## src/rtl/lcd_write_sequencer.sv

```systemverilog
// HD44780-style 8-bit LCD write sequencer: power-up init, char/space/clear writes, cursor tracking.
// Optional feature: define LCD_AUTOWRAP_EN to issue a DDRAM line-change command after column COLS-1.
module lcd_write_sequencer #(
  parameter int unsigned PWRUP_CYC   = 1_500_000,
  parameter int unsigned E_SETUP_CYC = 8,
  parameter int unsigned E_PULSE_CYC = 50,
  parameter int unsigned CMD_CYC     = 5_000,
  parameter int unsigned CLR_CYC     = 200_000,
  parameter int unsigned COLS        = 16
) (
  input  logic       sysclk,
  input  logic       rst_n,
  input  logic [7:0] char_in,
  input  logic       char_valid,
  input  logic       word_sep,
  input  logic       clear_req,
  output logic       char_ready,
  output logic       busy,
  output logic [7:0] lcd_d,
  output logic       lcd_rs,
  output logic       lcd_rw,
  output logic       lcd_e,
  output logic [4:0] col,
  output logic       line
);

  localparam int unsigned CNT_MAX = (PWRUP_CYC > CLR_CYC) ? PWRUP_CYC : CLR_CYC;
  localparam int unsigned CW      = $clog2(CNT_MAX + 1);

  localparam logic [CW-1:0] LD_PWRUP = CW'(PWRUP_CYC - 1);
  localparam logic [CW-1:0] LD_SETUP = CW'(E_SETUP_CYC - 1);
  localparam logic [CW-1:0] LD_PULSE = CW'(E_PULSE_CYC - 1);
  localparam logic [CW-1:0] LD_CMD   = CW'(CMD_CYC - 1);
  localparam logic [CW-1:0] LD_CLR   = CW'(CLR_CYC - 1);
  localparam logic [4:0]    LAST_COL = 5'(COLS - 1);

  typedef enum logic [2:0] {ST_PWRUP, ST_IDLE, ST_SETUP, ST_PULSE, ST_WAIT} state_t;
  typedef enum logic [1:0] {WK_INIT, WK_DATA, WK_CLEAR, WK_WRAP} kind_t;

  state_t        state, state_nxt;
  kind_t         kind, kind_nxt;
  logic [CW-1:0] cnt, cnt_nxt;
  logic [1:0]    init_idx, init_idx_nxt;
  logic [7:0]    d_nxt;
  logic          rs_nxt;
  logic [4:0]    col_nxt;
  logic          line_nxt;
  logic          clr_pend, clr_pend_nxt;
  logic          start_clear;
  logic          long_cmd;

  function automatic logic [7:0] init_byte(input logic [1:0] idx);
    case (idx)
      2'd0:    return 8'h38;
      2'd1:    return 8'h0C;
      2'd2:    return 8'h06;
      default: return 8'h01;
    endcase
  endfunction

  // Clear (0x01) and return-home (0x02/0x03) need the long execution time.
  assign long_cmd   = !lcd_rs && (lcd_d[7:2] == 6'd0) && (lcd_d[1:0] != 2'd0);
  assign char_ready = (state == ST_IDLE) && !clr_pend;
  assign busy       = (state != ST_IDLE);
  assign lcd_rw     = 1'b0;

  always_comb begin
    // NOTE: every variable gets a default first so no path leaves it unassigned (no latches).
    state_nxt    = state;
    kind_nxt     = kind;
    cnt_nxt      = (cnt == '0) ? '0 : cnt - 1'b1;
    init_idx_nxt = init_idx;
    d_nxt        = lcd_d;
    rs_nxt       = lcd_rs;
    col_nxt      = col;
    line_nxt     = line;
    start_clear  = 1'b0;

    case (state)
      ST_PWRUP: begin
        if (cnt == '0) begin
          state_nxt    = ST_SETUP;
          cnt_nxt      = LD_SETUP;
          kind_nxt     = WK_INIT;
          init_idx_nxt = 2'd0;
          d_nxt        = init_byte(2'd0);
          rs_nxt       = 1'b0;
        end
      end
      ST_IDLE: begin
        // A clear arriving this very cycle already outranks a simultaneous char.
        if (clr_pend || clear_req) begin
          state_nxt   = ST_SETUP;
          cnt_nxt     = LD_SETUP;
          kind_nxt    = WK_CLEAR;
          d_nxt       = 8'h01;
          rs_nxt      = 1'b0;
          start_clear = 1'b1;
        end else if (char_valid || word_sep) begin
          state_nxt = ST_SETUP;
          cnt_nxt   = LD_SETUP;
          kind_nxt  = WK_DATA;
          d_nxt     = char_valid ? char_in : 8'h20;
          rs_nxt    = 1'b1;
        end
      end
      ST_SETUP: begin
        if (cnt == '0) begin
          state_nxt = ST_PULSE;
          cnt_nxt   = LD_PULSE;
        end
      end
      ST_PULSE: begin
        if (cnt == '0) begin
          state_nxt = ST_WAIT;
          cnt_nxt   = long_cmd ? LD_CLR : LD_CMD;
        end
      end
      ST_WAIT: begin
        if (cnt == '0) begin
          state_nxt = ST_IDLE;
          case (kind)
            WK_INIT: begin
              if (init_idx != 2'd3) begin
                state_nxt    = ST_SETUP;
                cnt_nxt      = LD_SETUP;
                init_idx_nxt = init_idx + 2'd1;
                d_nxt        = init_byte(init_idx + 2'd1);
              end
            end
            WK_DATA: begin
              if (col != LAST_COL) begin
                col_nxt = col + 5'd1;
              end else begin
`ifdef LCD_AUTOWRAP_EN
                state_nxt = ST_SETUP;
                cnt_nxt   = LD_SETUP;
                kind_nxt  = WK_WRAP;
                d_nxt     = line ? 8'h80 : 8'hC0;
                rs_nxt    = 1'b0;
`else
                col_nxt = LAST_COL;
`endif
              end
            end
            WK_CLEAR: begin
              col_nxt  = 5'd0;
              line_nxt = 1'b0;
            end
            default: begin
              col_nxt  = 5'd0;
              line_nxt = ~line;
            end
          endcase
        end
      end
      default: state_nxt = ST_PWRUP;
    endcase
  end

  assign clr_pend_nxt = (clr_pend || clear_req) && !start_clear;

  always_ff @(posedge sysclk or negedge rst_n) begin
    if (!rst_n) begin
      state    <= ST_PWRUP;
      kind     <= WK_INIT;
      cnt      <= LD_PWRUP;
      init_idx <= 2'd0;
      lcd_d    <= 8'h00;
      lcd_rs   <= 1'b0;
      lcd_e    <= 1'b0;
      col      <= 5'd0;
      line     <= 1'b0;
      clr_pend <= 1'b0;
    end else begin
      // NOTE: sequential state uses non-blocking assignments so all registers update together.
      state    <= state_nxt;
      kind     <= kind_nxt;
      cnt      <= cnt_nxt;
      init_idx <= init_idx_nxt;
      lcd_d    <= d_nxt;
      lcd_rs   <= rs_nxt;
      lcd_e    <= (state_nxt == ST_PULSE);
      col      <= col_nxt;
      line     <= line_nxt;
      clr_pend <= clr_pend_nxt;
    end
  end

endmodule

```

## config.mk

```make
export PLATFORM = ihp-sg13g2
export DESIGN_NAME = lcd_write_sequencer
export DESIGN_NICKNAME = d
export VERILOG_FILES = /design/src/rtl/lcd_write_sequencer.sv
export SDC_FILE = /design/constraint.sdc
export NUM_CORES = 1
export LEC_CHECK = 0
export BUFFER_PORTS_ARGS = -buffer_cell sg13g2_buf_4
export CELL_PAD_IN_SITES_DETAIL_PLACEMENT = 0
export CELL_PAD_IN_SITES_GLOBAL_PLACEMENT = 1
export CORE_MARGIN = 35
export CORE_UTILIZATION = 47
export DETAILED_ROUTE_END_ITERATION = 7
export HOLD_SLACK_MARGIN = 0.06
export PLACE_DENSITY_LB_ADDON = 0.1
export SLEW_MARGIN = 10
export SYNTH_ARGS = -nofsm -noshare
export SYNTH_HDL_FRONTEND = slang
export SYNTH_SLANG_ARGS = --single-unit
```

## constraint.sdc

```tcl
create_clock -name sysclk -period 1.6 [get_ports sysclk]
set_clock_uncertainty 0.05 [all_clocks]
set_input_delay 0.08 -clock sysclk [delete_from_list [all_inputs] [get_ports sysclk]]
set_output_delay 0.08 -clock sysclk [all_outputs]
set_load 0.1 [all_outputs]
```

# --- After elaboration in Yosys (flattened, before gate mapping) ---
# Index checks and enable logic that the tools add are counted.
word_totals:
  ff_bits: 45
  inputBits: 13
  out_inout_bits: 19
  word_cells: 103
classes:
  addsub: 3
  n_eq_ne: 17
  n_mux: 46
  bitwise: 3
  n_reduce_logical: 24
ops:
  columns: ["op", "n"]
  rows:
  - ["21-bit two-way mux", 9]
  - ["21-bit case mux with 5 select lines", 1]
  - ["8-bit two-way mux", 7]
  - ["8-bit case mux with 3 select lines", 1]
  - ["21-bit zero test", 1]
  - ["21-bit by 1-bit subtractor with 21-bit output (second input constant)", 1]
  - ["18-bit two-way mux", 1]
  - ["3-bit two-way mux", 6]
  - ["6-bit case mux with 3 select lines", 1]
  - ["2-bit two-way mux", 8]
  - ["3-bit case mux with 5 select lines", 1]
  - ["5-bit case mux with 2 select lines", 1]
  - ["3-bit by 2-bit == test with 1-bit output (second input constant)", 3]
  - ["3-bit AND reduction", 3]
  - ["2-bit inequality test (second input constant)", 4]
  - ["2-bit case mux with 2 select lines", 2]
  - ["6-bit zero test", 1]
  - ["3-bit by 1-bit inequality test with 1-bit output (second input constant)", 2]
  - ["6-bit AND reduction", 1]
  - ["2-bit nonzero test", 3]
  - ["5-bit by 1-bit adder with 5-bit output (second input constant)", 1]
  - ["1-bit two-way mux", 5]
  - ["5-bit two-way mux", 1]
  - ["5-bit by 4-bit inequality test with 1-bit output (second input constant)", 1]
  - ["16 further kinds", 28]

# --- Depth between registers and ports, before layout ---
# Gate-level depths: netlist of the first run.
depth:
  word_depth: 7
  ltp_mapped: 7
  ltp_nobuf: 5

# --- Worst setup path after synthesis of the first run ---
# Ideal clock, no wire load.
synth_path:
  path_kind: "register to output"
  startpoint: "register state[0]"
  endpoint: "output char_ready"
  t_arrival_ns: 1.779
  required_ns: 1.470
  setup_slack_ns: -0.309
  stages_incl_launch_ff: 4
  path_buffers: 0
  cell_sequence: "dfrbpq_1 nor2b_2 nand2_1 nor2_1"
synth_between:
  elab_chain_cells: 2
synth_rtl:
  columns: ["element", "line_no", "text"]
  rows:
  - ["from (decl)", "40", "state_t state, state_nxt;"]
  - ["from (signal assigned)", "177", "state <= state_nxt;"]
  - ["3-bit by 1-bit == test with 1-bit output", "63", "assign char_ready = (state == ST_IDLE) && !clr_pend;"]
  - ["1-bit logical AND", "63", null]
  - ["to (decl)", "17", "output logic char_ready,"]
# Every way passes these cells.

# --- Worst setup path after layout of the first run ---
layout_path:
  startpoint: "register cnt[0]"
  endpoint: "register lcd_d[1]"
layout_between:
  elab_chain_cells: 3
  elab_cells_between_ends: 4
  cone_classes: "eq/ne: 2; reduce/logical: 2"
layout_rtl:
  columns: ["element", "line_no", "text"]
  rows:
  - ["from (decl)", "42", "logic [CW-1:0] cnt, cnt_nxt;"]
  - ["from (signal assigned)", "179", "cnt <= cnt_nxt;"]
  - ["21-bit zero test *", "81, 120", null]
  - ["2-bit inequality test (no source line)", null, null]
  - ["6-bit AND reduction (no source line) *", null, null]
  - ["to (signal assigned)", "181", "lcd_d <= d_nxt;"]
  - ["to (decl)", "19", "output logic [7:0] lcd_d,"]
# Every way passes the cells marked *; elsewhere a longest branch is shown, timed or not.
# A chain may end at the register's enable or synchronous reset.

==> results_dict.tcl, run 1 <==
set metrics [dict create \
    status "finished clean" \
    nNetsFinal 358 \
    synthXorXnorAreaFrac 0.0379 \
    io-pin-count 32 \
    leakage_nw 275 \
    routed_wl_um 9120 \
    syn-num-nets 302 \
    n_antenna_cell 0 \
    post-route-drc-count 0 \
    clk_path_buf_depth 2 \
    grt_pass1_vias 2287 \
    drv_slew 0 \
    syn_area_mm2 0.00460 \
    gp_congestion 0.497 \
    synthSimpleGateAreaFrac 0.280 \
    period_needed_ns 1.46 \
    fin_util 0.569 \
    fin_cells 347 \
    power_frac_clock 0.234 \
    synthDistinctLibCells 37 \
    cts_root_buf "buf_4" \
    io_buffers 30 \
    clkLatencyLatePin_ns 0.23 \
    ys_seq_area_frac 0.468 \
    firstDrtPassIters 4 \
    dp_hpwl_um 7190 \
    cts_tree "done" \
    synth_common_cells "dfrbpq_1 (44), o21ai_1 (28), nand2_1 (25), nor2_1 (25), inv_1 (17)" \
    netSwitchingPower_uw 306 \
    place_inst 329 \
    crit_path_end_kind "flop" \
    tightest_slew_ns 0.347 \
    synth-seq-cells 44 \
    drtIter0Drc 96 \
    p_per_area_mw_per_mm2 373 \
    antenna_left 0 \
    ys_warn_count 1 \
    intPower_mw 1.67 \
    nWellTaps 0 \
    syn_area_per_cell_um2 15.9 \
    fp.dieH_um 169 \
    hold_class "in2reg" \
    cts.sinks 44 \
    fanout_violations 0 \
    synth.area.mux_share 0.0355 \
    cp_max_fo 8 \
    finalSetupViolCount 0 \
    grt_max_degree 9 \
    peakVddDrop_v 0.00348 \
    synth_compound_area_frac 0.130 \
    gr-usage-all-layers 0.0436 \
    seq_power_share 0.720 \
    vias 2138 \
    switching_share 0.155 \
    synth_top_cell_area_share 0.468 \
    arrival_ns 1.52 \
    syn_to_final_growth_pct 15.5 \
    core-area_mm2 0.00934 \
    synth_most_common_cell "dfrbpq_1" \
    overflow 0 \
    tns_ns 0 \
    die_w_um 169 \
    final_hold_viol_count 0 \
    htreeDepth 3 \
    antenna_found_initial 0 \
    synth_comb_area_leader "simple AND/OR/NAND/NOR gates" \
    max_freq_ghz 0.687 \
    slew_headroom 0.862 \
    rsz0062_at_grt "false" \
    yosys-top-cells-area "dfrbpq_1 (47%), o21ai_1 (5.5%), nand2_1 (3.9%)" \
    wl_per_cell_um 26.3 \
    syn-instance-count 289 \
    fill_cells 545 \
    via_per_inst 6.16 \
    num_rows 25 \
    post_cts.repair.setup_buffers 0 \
    path_clk_slew_ns 0.05 \
    combPwrFrac 0.045 \
    critPathLaunchType "flop" \
    rr_worst_depth 5 \
    die_area_mm2 0.0285 \
    drive_gt1_frac 0.167 \
    numCtsBuffers 9 \
    synth_ff_type "dfrbpq_1" \
    start_util 0.492 \
    min_delay_path_depth 4 \
    drv_cap 0 \
    crit_required_ns 1.67 \
    crit_type "reg2reg" \
    grt_pass1_wl_um 14200 \
    yosys.area.top_type "dfrbpq_1" \
    min_period_over_period 0.910 \
]
-- per-layer routing --
layer / global-route usage / up-vias / wire, µm
Metal1: - / 1148 / -
Metal2: 0.107 / 960 / 4880
Metal3: 0.0711 / 30 / 4140
Metal4: 0 / 0 / 93
Metal5: 0 / - / 0
-- metrics by stage --
stage,area (µm²),setup WS [ns],hold slack [ns],total power [mW]
global placement,5080,0.180,0.192,1.53
detailed placement,5080,0.136,0.195,1.53
floorplan,4610,0.195,0.126,1.48
CTS,5320,0.125,0.0617,2.00
finish,5320,0.144,0.0750,1.98
global route,5320,0.00654,0.0752,2.04
-- worst paths after layout --
check / start / end / slack [ns]
setup reg to reg: cnt[0] / lcd_d[1] / 0.14
max in group asynchronous: rst_n / cnt[4] / 0.66
hold reg to reg: col[4] / col[4] / 0.26
setup / recovery: cnt[0] / lcd_d[1] / 0.14
hold / removal: char_in[3] / lcd_d[3] / 0.07
min in group asynchronous: rst_n / lcd_d[6] / 0.38
-- kinds of logic after synthesis --
kind of cell | count (synthesis)
AO/OA/AOI/OAI | 60
XOR/XNOR | 12
buffers and inverters | 28
flip-flops | 44
multiplexers | 9
other | 1
AND/OR/NAND/NOR | 135
-- area by class of cell --
type,instances,area (µm²),area share
clock buffer,9,131,0.0246
timing repair buffer,56,677,0.127
sequential,44,2160,0.405
multi-input combinational,216,2230,0.420
inverter,17,92.5,0.0174
clock inverter,4,21.8,0.00410
tie,1,7.26,0.00137
-- power by group through the flow --
| stage | combinational, mW | clock [mW] | sequential, mW |
|---|---|---|---|
| 4_1_cts | 0.0902 | 0.481 | 1.43 |
| 3_3_place_gp | 0.0821 | 0 | 1.44 |
| 5_1_grt | 0.0949 | 0.523 | 1.43 |
| 6_report | 0.0894 | 0.464 | 1.43 |
| 2_1_floorplan | 0.0197 | 0 | 1.46 |
| 3_5_place_dp | 0.0824 | 0 | 1.44 |
-- what timing repair did --
| item | CTS | global route |
|---|---|---|
| resized for setup | 0 | 0 |
| hold buffers | 5 | 0 |
| endpoints found under the hold margin | 8 | 0 |
-- critical path: stages, from the launching register on --
cell	delay (ns)
dfrbpq_1	0.23
and4_1	0.24
and2_1	0.21
and3_2	0.23
a21o_2	0.20
mux2_1	0.18
-- placed cells by master, fill, tap and decap left out, types with 2 or more instances in the layout --
| cell | Yosys | layout |
|---|---|---|
| or3_1 | 4 | 4 |
| a22oi_1 | 10 | 10 |
| or2_1 | 9 | 9 |
| buf_4 | 3 | 39 |
| nand2b_1 | 9 | 9 |
| a21o_1 | 7 | 7 |
| nand3_1 | 13 | 13 |
| nand3b_1 | 5 | 5 |
| nand2_1 | 25 | 24 |
| nor3_1 | 7 | 7 |
| xnor2_1 | 8 | 8 |
| inv_1 | 17 | 21 |
| mux2_1 | 9 | 9 |
| o21ai_1 | 28 | 28 |
| nand4_1 | 6 | 6 |
| nor4_1 | 2 | 2 |
| or4_1 | 2 | 2 |
| xor2_1 | 4 | 4 |
| and4_1 | 3 | 3 |
| and2_1 | 6 | 6 |
| nor2_1 | 25 | 24 |
| nor4_2 | 4 | 4 |
| nor2_2 | 2 | 3 |
| nor2b_1 | 7 | 7 |
| buf_1 | 5 | 17 |
| nand2_2 | 1 | 2 |
| dfrbpq_1 | 44 | 44 |
| a21oi_1 | 13 | 13 |
| dlygate4sd3_1 | 0 | 5 |
| nor3_2 | 2 | 2 |
| buf_2 | 2 | 4 |
-- sequential cells by signal, indices dropped and copies added (netlist names) --
signal	count
kind	2
lcd_e	1
lcd_d	8
state	3
cnt	21
clr_pend	1
line	1
col	5
init_idx	2
Power figures use the tool's default switching activity.
==> inputs of run 2 (changes only) <==
ABC_AREA = 1   (was not set)
CORE_UTILIZATION = 40   (was 47)
HOLD_SLACK_MARGIN = 0.1   (was 0.06)
==> results_dict.tcl, run 2 <==
set metrics [dict create \
    path_cells "nand2_2, nor2_2, nand3_1, nor2_2, nand2b_2, nor3_2, nand3_1, buf_2, o21ai_1, nor2b_1" \
    syn_area_mm2 0.00434 \
    nNetsFinal 406 \
    grt_pass1_vias 2212 \
    crit_path_end_kind "flop" \
    crit_type "reg2reg" \
    ys_seq_area_frac 0.497 \
    start_util 0.426 \
    r2r_start "cnt[0]" \
    cts_root_buf "buf_4" \
    num_rows 26 \
    seq_power_share 0.717 \
    fanout_violations 0 \
    die_w_um 174 \
    n_antenna_cell 0 \
    cts.sinks 44 \
    fp.dieH_um 174 \
    post-route-drc-count 0 \
    synth_top_cell_area_share 0.497 \
    seq_area_mm2 0.00216 \
    top_register "cnt" \
    hold_end "lcd_d[7]" \
    synth-seq-cells 44 \
    power_mw 1.97 \
    synth_ff_type "dfrbpq_1" \
    syn-num-nets 326 \
    via_per_inst 5.47 \
    overflow 0 \
    largest_register_ffs 21 \
    ys_warn_count 1 \
    vias 2161 \
    syn_area_per_cell_um2 13.9 \
    peakVddDrop_v 0.00456 \
    final_hold_viol_count 0 \
    route.metal4.wl_um 134 \
    synth_common_cells "nand2_1 (53), inv_1 (50), dfrbpq_1 (44), nor2_1 (40), o21ai_1 (33)" \
    min_period_over_period 0.968 \
    power_frac_clock 0.236 \
    tns_ns 0 \
    numCtsBuffers 9 \
    grt_max_degree 9 \
    die_area_mm2 0.0303 \
    fill_cells 610 \
    slew_headroom 0.868 \
    max_freq_ghz 0.646 \
    worstHoldStart "char_valid" \
    syn-instance-count 313 \
    synth_most_common_cell "nand2_1" \
    drtIter0Drc 85 \
    status "finished clean" \
    nWellTaps 0 \
    drt-metal2-wl_um 4450 \
    netSwitchingPower_uw 305 \
    cts_tree "done" \
    leakage_nw 330 \
    r2r-end "cnt[0]" \
    antenna_left 0 \
    period_needed_ns 1.55 \
    core-area_mm2 0.0102 \
    drive_gt1_frac 0.159 \
    critPathSlowestCell "nor3_2" \
    rrSetupSlack_ns 0.05 \
    wl_metal3_um 4090 \
    crit_required_ns 1.66 \
    top_regs "cnt x21, lcd_d x8, col x5" \
    intPower_mw 1.66 \
    min_delay_path_depth 5 \
    htreeDepth 3 \
    cp_max_fo 6 \
    switching_share 0.155 \
    gr-usage-all-layers 0.0385 \
    clk_path_buf_depth 2 \
    antenna_found_initial 0 \
    io-pin-count 32 \
    finalSetupViolCount 0 \
    yosys.area.top_type "dfrbpq_1" \
    synthDistinctLibCells 25 \
    hold_class "in2reg" \
    clkLatencyLatePin_ns 0.23 \
    io_buffers 30 \
    path_clk_slew_ns 0.05 \
    critPathLaunchType "flop" \
    dp_hpwl_um 6870 \
    fin_util 0.522 \
    gp_congestion 0.497 \
    wl_per_cell_um 22.0 \
    cpPeakStageDelay_ns 0.21 \
    drv_slew 0 \
    routed_wl_um 8670 \
    p_per_area_mw_per_mm2 370 \
    grt_pass1_wl_um 13400 \
    syn_to_final_growth_pct 22.7 \
    layout_commonest_cell "inv_1" \
    drv_cap 0 \
    layout_common_cells "inv_1 (53), nand2_1 (51), dfrbpq_1 (42)" \
    tightest_slew_ns 0.332 \
    multiInputGateArea_mm2 0.00187 \
    combPwrFrac 0.046 \
    yosys-top-cells-area "dfrbpq_1 (50%), nand2_1 (8.9%), o21ai_1 (6.9%)" \
    rr_worst_depth 10 \
    firstDrtPassIters 4 \
    arrival_ns 1.61 \
]
## run 2: cell count changes in the layout (fill, tap and decap cells not counted), sizes merged, moves of 9 or more
cell / change
buf: +11
inv: +34
mux2: -9
nand2: +31
nor2: +17
or2: -9
## run 2: area by class of cell
cell class / instances / area share
Inverter: 51 / 0.0528
Sequential cell: 44 / 0.406
Timing Repair Buffer: 73 / 0.161
Multi-Input combinational cell: 213 / 0.350
Clock buffer: 9 / 0.0245
Tie cell: 1 / 0.00136
Clock inverter: 4 / 0.00409
## run 2: kinds of logic (layout without fill, tap and decap cells)
kind of cell | count (synthesis) | in the layout | share of synthesized area
xor gates and xnor gates | 4 | 4 | 0.0134
DFF | 44 | 44 | 0.497
and+or+nand+nor | 151 | 151 | 0.287
AOI/OAI and AO/OA | 58 | 58 | 0.127
buffers and inverters | 55 | 137 | 0.0744
other | 1 | 1 | 0.00167
## run 2: per-stage QoR
stage	hold slack [ns]	setup WS, ns	cell area (µm²)	instances
after floorplan	0.127	0.0458	4340	313
after global placement	0.196	0.0271	4910	362
after detailed placement	0.196	0.0274	4910	362
after CTS	0.122	0.00137	5240	386
after global routing	0.148	-0.0458	5320	395
final	0.132	0.0515	5320	395
## run 2: worst max-delay path by stage
stage	slack [ns]	start	to	depth (start not counted)
4_1_cts	0.001	cnt[10]	cnt[14]	12
2_1_floorplan	0.05	state[0]	lcd_d[3]	9
3_5_place_dp	0.03	cnt[10]	cnt[14]	12
3_3_place_gp	0.03	cnt[0]	lcd_d[4]	10
6_report	0.05	cnt[0]	cnt[0]	10
5_1_grt	-0.05	cnt[0]	cnt[0]	10
## run 2: worst max-delay path: cells and delay by family, from the launching register on
| family | cells | cell delay, ns |
|---|---|---|
| AOI/OAI and AO/OA | 1 | 0.18 |
| buffers and inverters | 1 | 0.12 |
| DFF | 1 | 0.20 |
| and+or+nand+nor | 8 | 0.88 |
## run 2: repair_timing
action,in CTS,in global routing
gates resized for setup,0,8
hold buffers,11,0
setup endpoints to repair,0,33
setup buffers,0,9
endpoints found under the hold margin,12,0
## run 2: power by group through the flow
| stage | clock [mW] | combinational (mW) | sequential (mW) |
|---|---|---|---|
| after global placement | 0 | 0.0767 | 1.43 |
| after floorplan | 0 | 0.0122 | 1.45 |
| after detailed placement | 0 | 0.0769 | 1.43 |
| final | 0.465 | 0.0910 | 1.41 |
| after CTS | 0.475 | 0.0926 | 1.41 |
| after global routing | 0.514 | 0.0979 | 1.41 |
## run 2: metal layers
layer	vias up	part of all wire	track usage
Metal1	1198	-	-
Metal2	939	0.51	0.0894
Metal4	2	0.015	0
Metal3	22	0.47	0.0669
Metal5	-	0.00012	0
==> inputs of run 3 (changes only) <==
CORE_UTILIZATION = 45   (was 40)
CTS_CLUSTER_SIZE = 7   (was not set)
==> results_dict.tcl, run 3 (synthesized netlist as in run 2, its figures left out) <==
set metrics [dict create \
    hold_class "in2reg" \
    crit_required_ns 1.66 \
    r2r-end "cnt[12]" \
    arrival_ns 1.56 \
    hold_end "lcd_d[6]" \
    grt_pass1_wl_um 13600 \
    die_area_mm2 0.0283 \
    syn_to_final_growth_pct 23.6 \
    use_metal4 0 \
    status "finished clean" \
    slew_headroom 0.869 \
    fin_ws_ns 0.0950 \
    top_regs "cnt x21, lcd_d x8, col x5" \
    crit_path_end_kind "flop" \
    n_antenna_cell 0 \
    cp_max_fo 3 \
    fill_cells 535 \
    critPathLaunchType "flop" \
    gp_congestion 0.495 \
    worstHoldStart "char_valid" \
    tns_ns 0 \
    layout_commonest_cell "inv_1" \
    p_per_area_mw_per_mm2 365 \
    via_per_inst 5.50 \
    routed_wl_um 8770 \
    drive_gt1_frac 0.155 \
    finalSetupViolCount 0 \
    largest_register_ffs 21 \
    dp_hpwl_um 6800 \
    io-pin-count 32 \
    rr_worst_depth 16 \
    htreeDepth 3 \
    grt_max_degree 9 \
    min_period_over_period 0.941 \
    rrSetupSlack_ns 0.09 \
    cts_root_buf "buf_4" \
    antenna_left 0 \
    crit_type "reg2reg" \
    path_clk_slew_ns 0.05 \
    route.metal4.wl_um 136 \
    num_rows 25 \
    nNetsFinal 411 \
    period_needed_ns 1.51 \
    nWellTaps 0 \
    pre_cts_ws_ns 0.0566 \
    wl_per_cell_um 21.9 \
    clkLatencyLatePin_ns 0.23 \
    drv_cap 0 \
    gr-usage-all-layers 0.0421 \
    layout_common_cells "inv_1 (53), nand2_1 (52), dfrbpq_1 (43)" \
    core-area_mm2 0.00925 \
    grt_use_metal3 0.0689 \
    stdcell_area_mm2 0.00536 \
    critPathLaunch "cnt[0]" \
    min_delay_path_depth 5 \
    rsz0062_at_grt "true" \
    drt-metal2-wl_um 4650 \
    start_util 0.469 \
    fp.dieH_um 168 \
    tightest_slew_ns 0.328 \
    clk_path_buf_depth 2 \
    drv_slew 0 \
    cts.sinks 44 \
    top_register "cnt" \
    hold-worst-slack_ns 0.135 \
    max_freq_ghz 0.664 \
    cts_tree "done" \
    post-route-drc-count 0 \
    leakage_nw 270 \
    io_buffers 30 \
    r2r_start "cnt[0]" \
    overflow 0 \
    final_hold_viol_count 0 \
    wl_metal3_um 3970 \
    antenna_found_initial 0 \
    die_w_um 168 \
    drtIter0Drc 105 \
    peakVddDrop_v 0.00597 \
    firstDrtPassIters 4 \
    dpl-instance-area_mm2 0.00491 \
    vias 2201 \
    fanout_violations 0 \
    grt_pass1_vias 2262 \
    use_metal2 0.103 \
    numCtsBuffers 9 \
    busiest_layer "Metal2" \
]
run 3: critical path, cell delays in order (launching register included):
cell and delay [ns]:
dfrbpq_2 0.20, nand2_2 0.07, nor2_2 0.08, nand3_1 0.14, nor2_2 0.10, buf_1 0.09, buf_1 0.07, buf_1 0.06
buf_1 0.06, buf_1 0.06, buf_1 0.06, buf_1 0.06, buf_1 0.09, inv_1 0.04, nand2_1 0.04, nand2_1 0.05
a21oi_1 0.06
run 3: report_power, final:
part	total, mW	switching, mW	internal (mW)
Combinational	0.0907	0.0514	0.0393
Clock	0.458	0.243	0.214
Sequential	1.41	0.00401	1.41
run 3: stage by stage:
step	total power, mW	util	std cells
global route	2.02	0.580	400
detailed placement	1.50	0.531	363
global placement	1.50	0.531	363
finish	1.96	0.580	400
CTS	1.98	0.567	387
floorplan	1.46	-	313
run 3: area by class of cell:
cell class,instances,area (µm²),area share
Clock inverter,4,21.8,0.00406
Timing Repair Buffer,78,900,0.168
Sequential cell,44,2160,0.402
Inverter,51,281,0.0524
Tie cell,1,7.26,0.00135
Clock buffer,9,131,0.0244
Multi-Input combinational cell,213,1870,0.348
run 3: metal layers:
layer / up-vias / share of wire
Metal1: 1208 / -
Metal2: 960 / 0.53
Metal3: 29 / 0.45
Metal4: 4 / 0.016
Metal5: - / 0.00091
run 3: worst max-delay path by stage:
stage | endpoint | depth (start not counted)
2_1_floorplan | lcd_d[3] | 9
5_1_grt | cnt[12] | 17
6_report | cnt[12] | 16
3_5_place_dp | lcd_e | 11
3_3_place_gp | cnt[18] | 11
4_1_cts | lcd_e | 11
run 3: repair_timing:
item                                   CTS  global route
setup buffers                            0            13
hold buffers                            11             0
setup endpoints to repair                0            26
endpoints found under the hold margin   13             0
gates resized for setup                  0             7
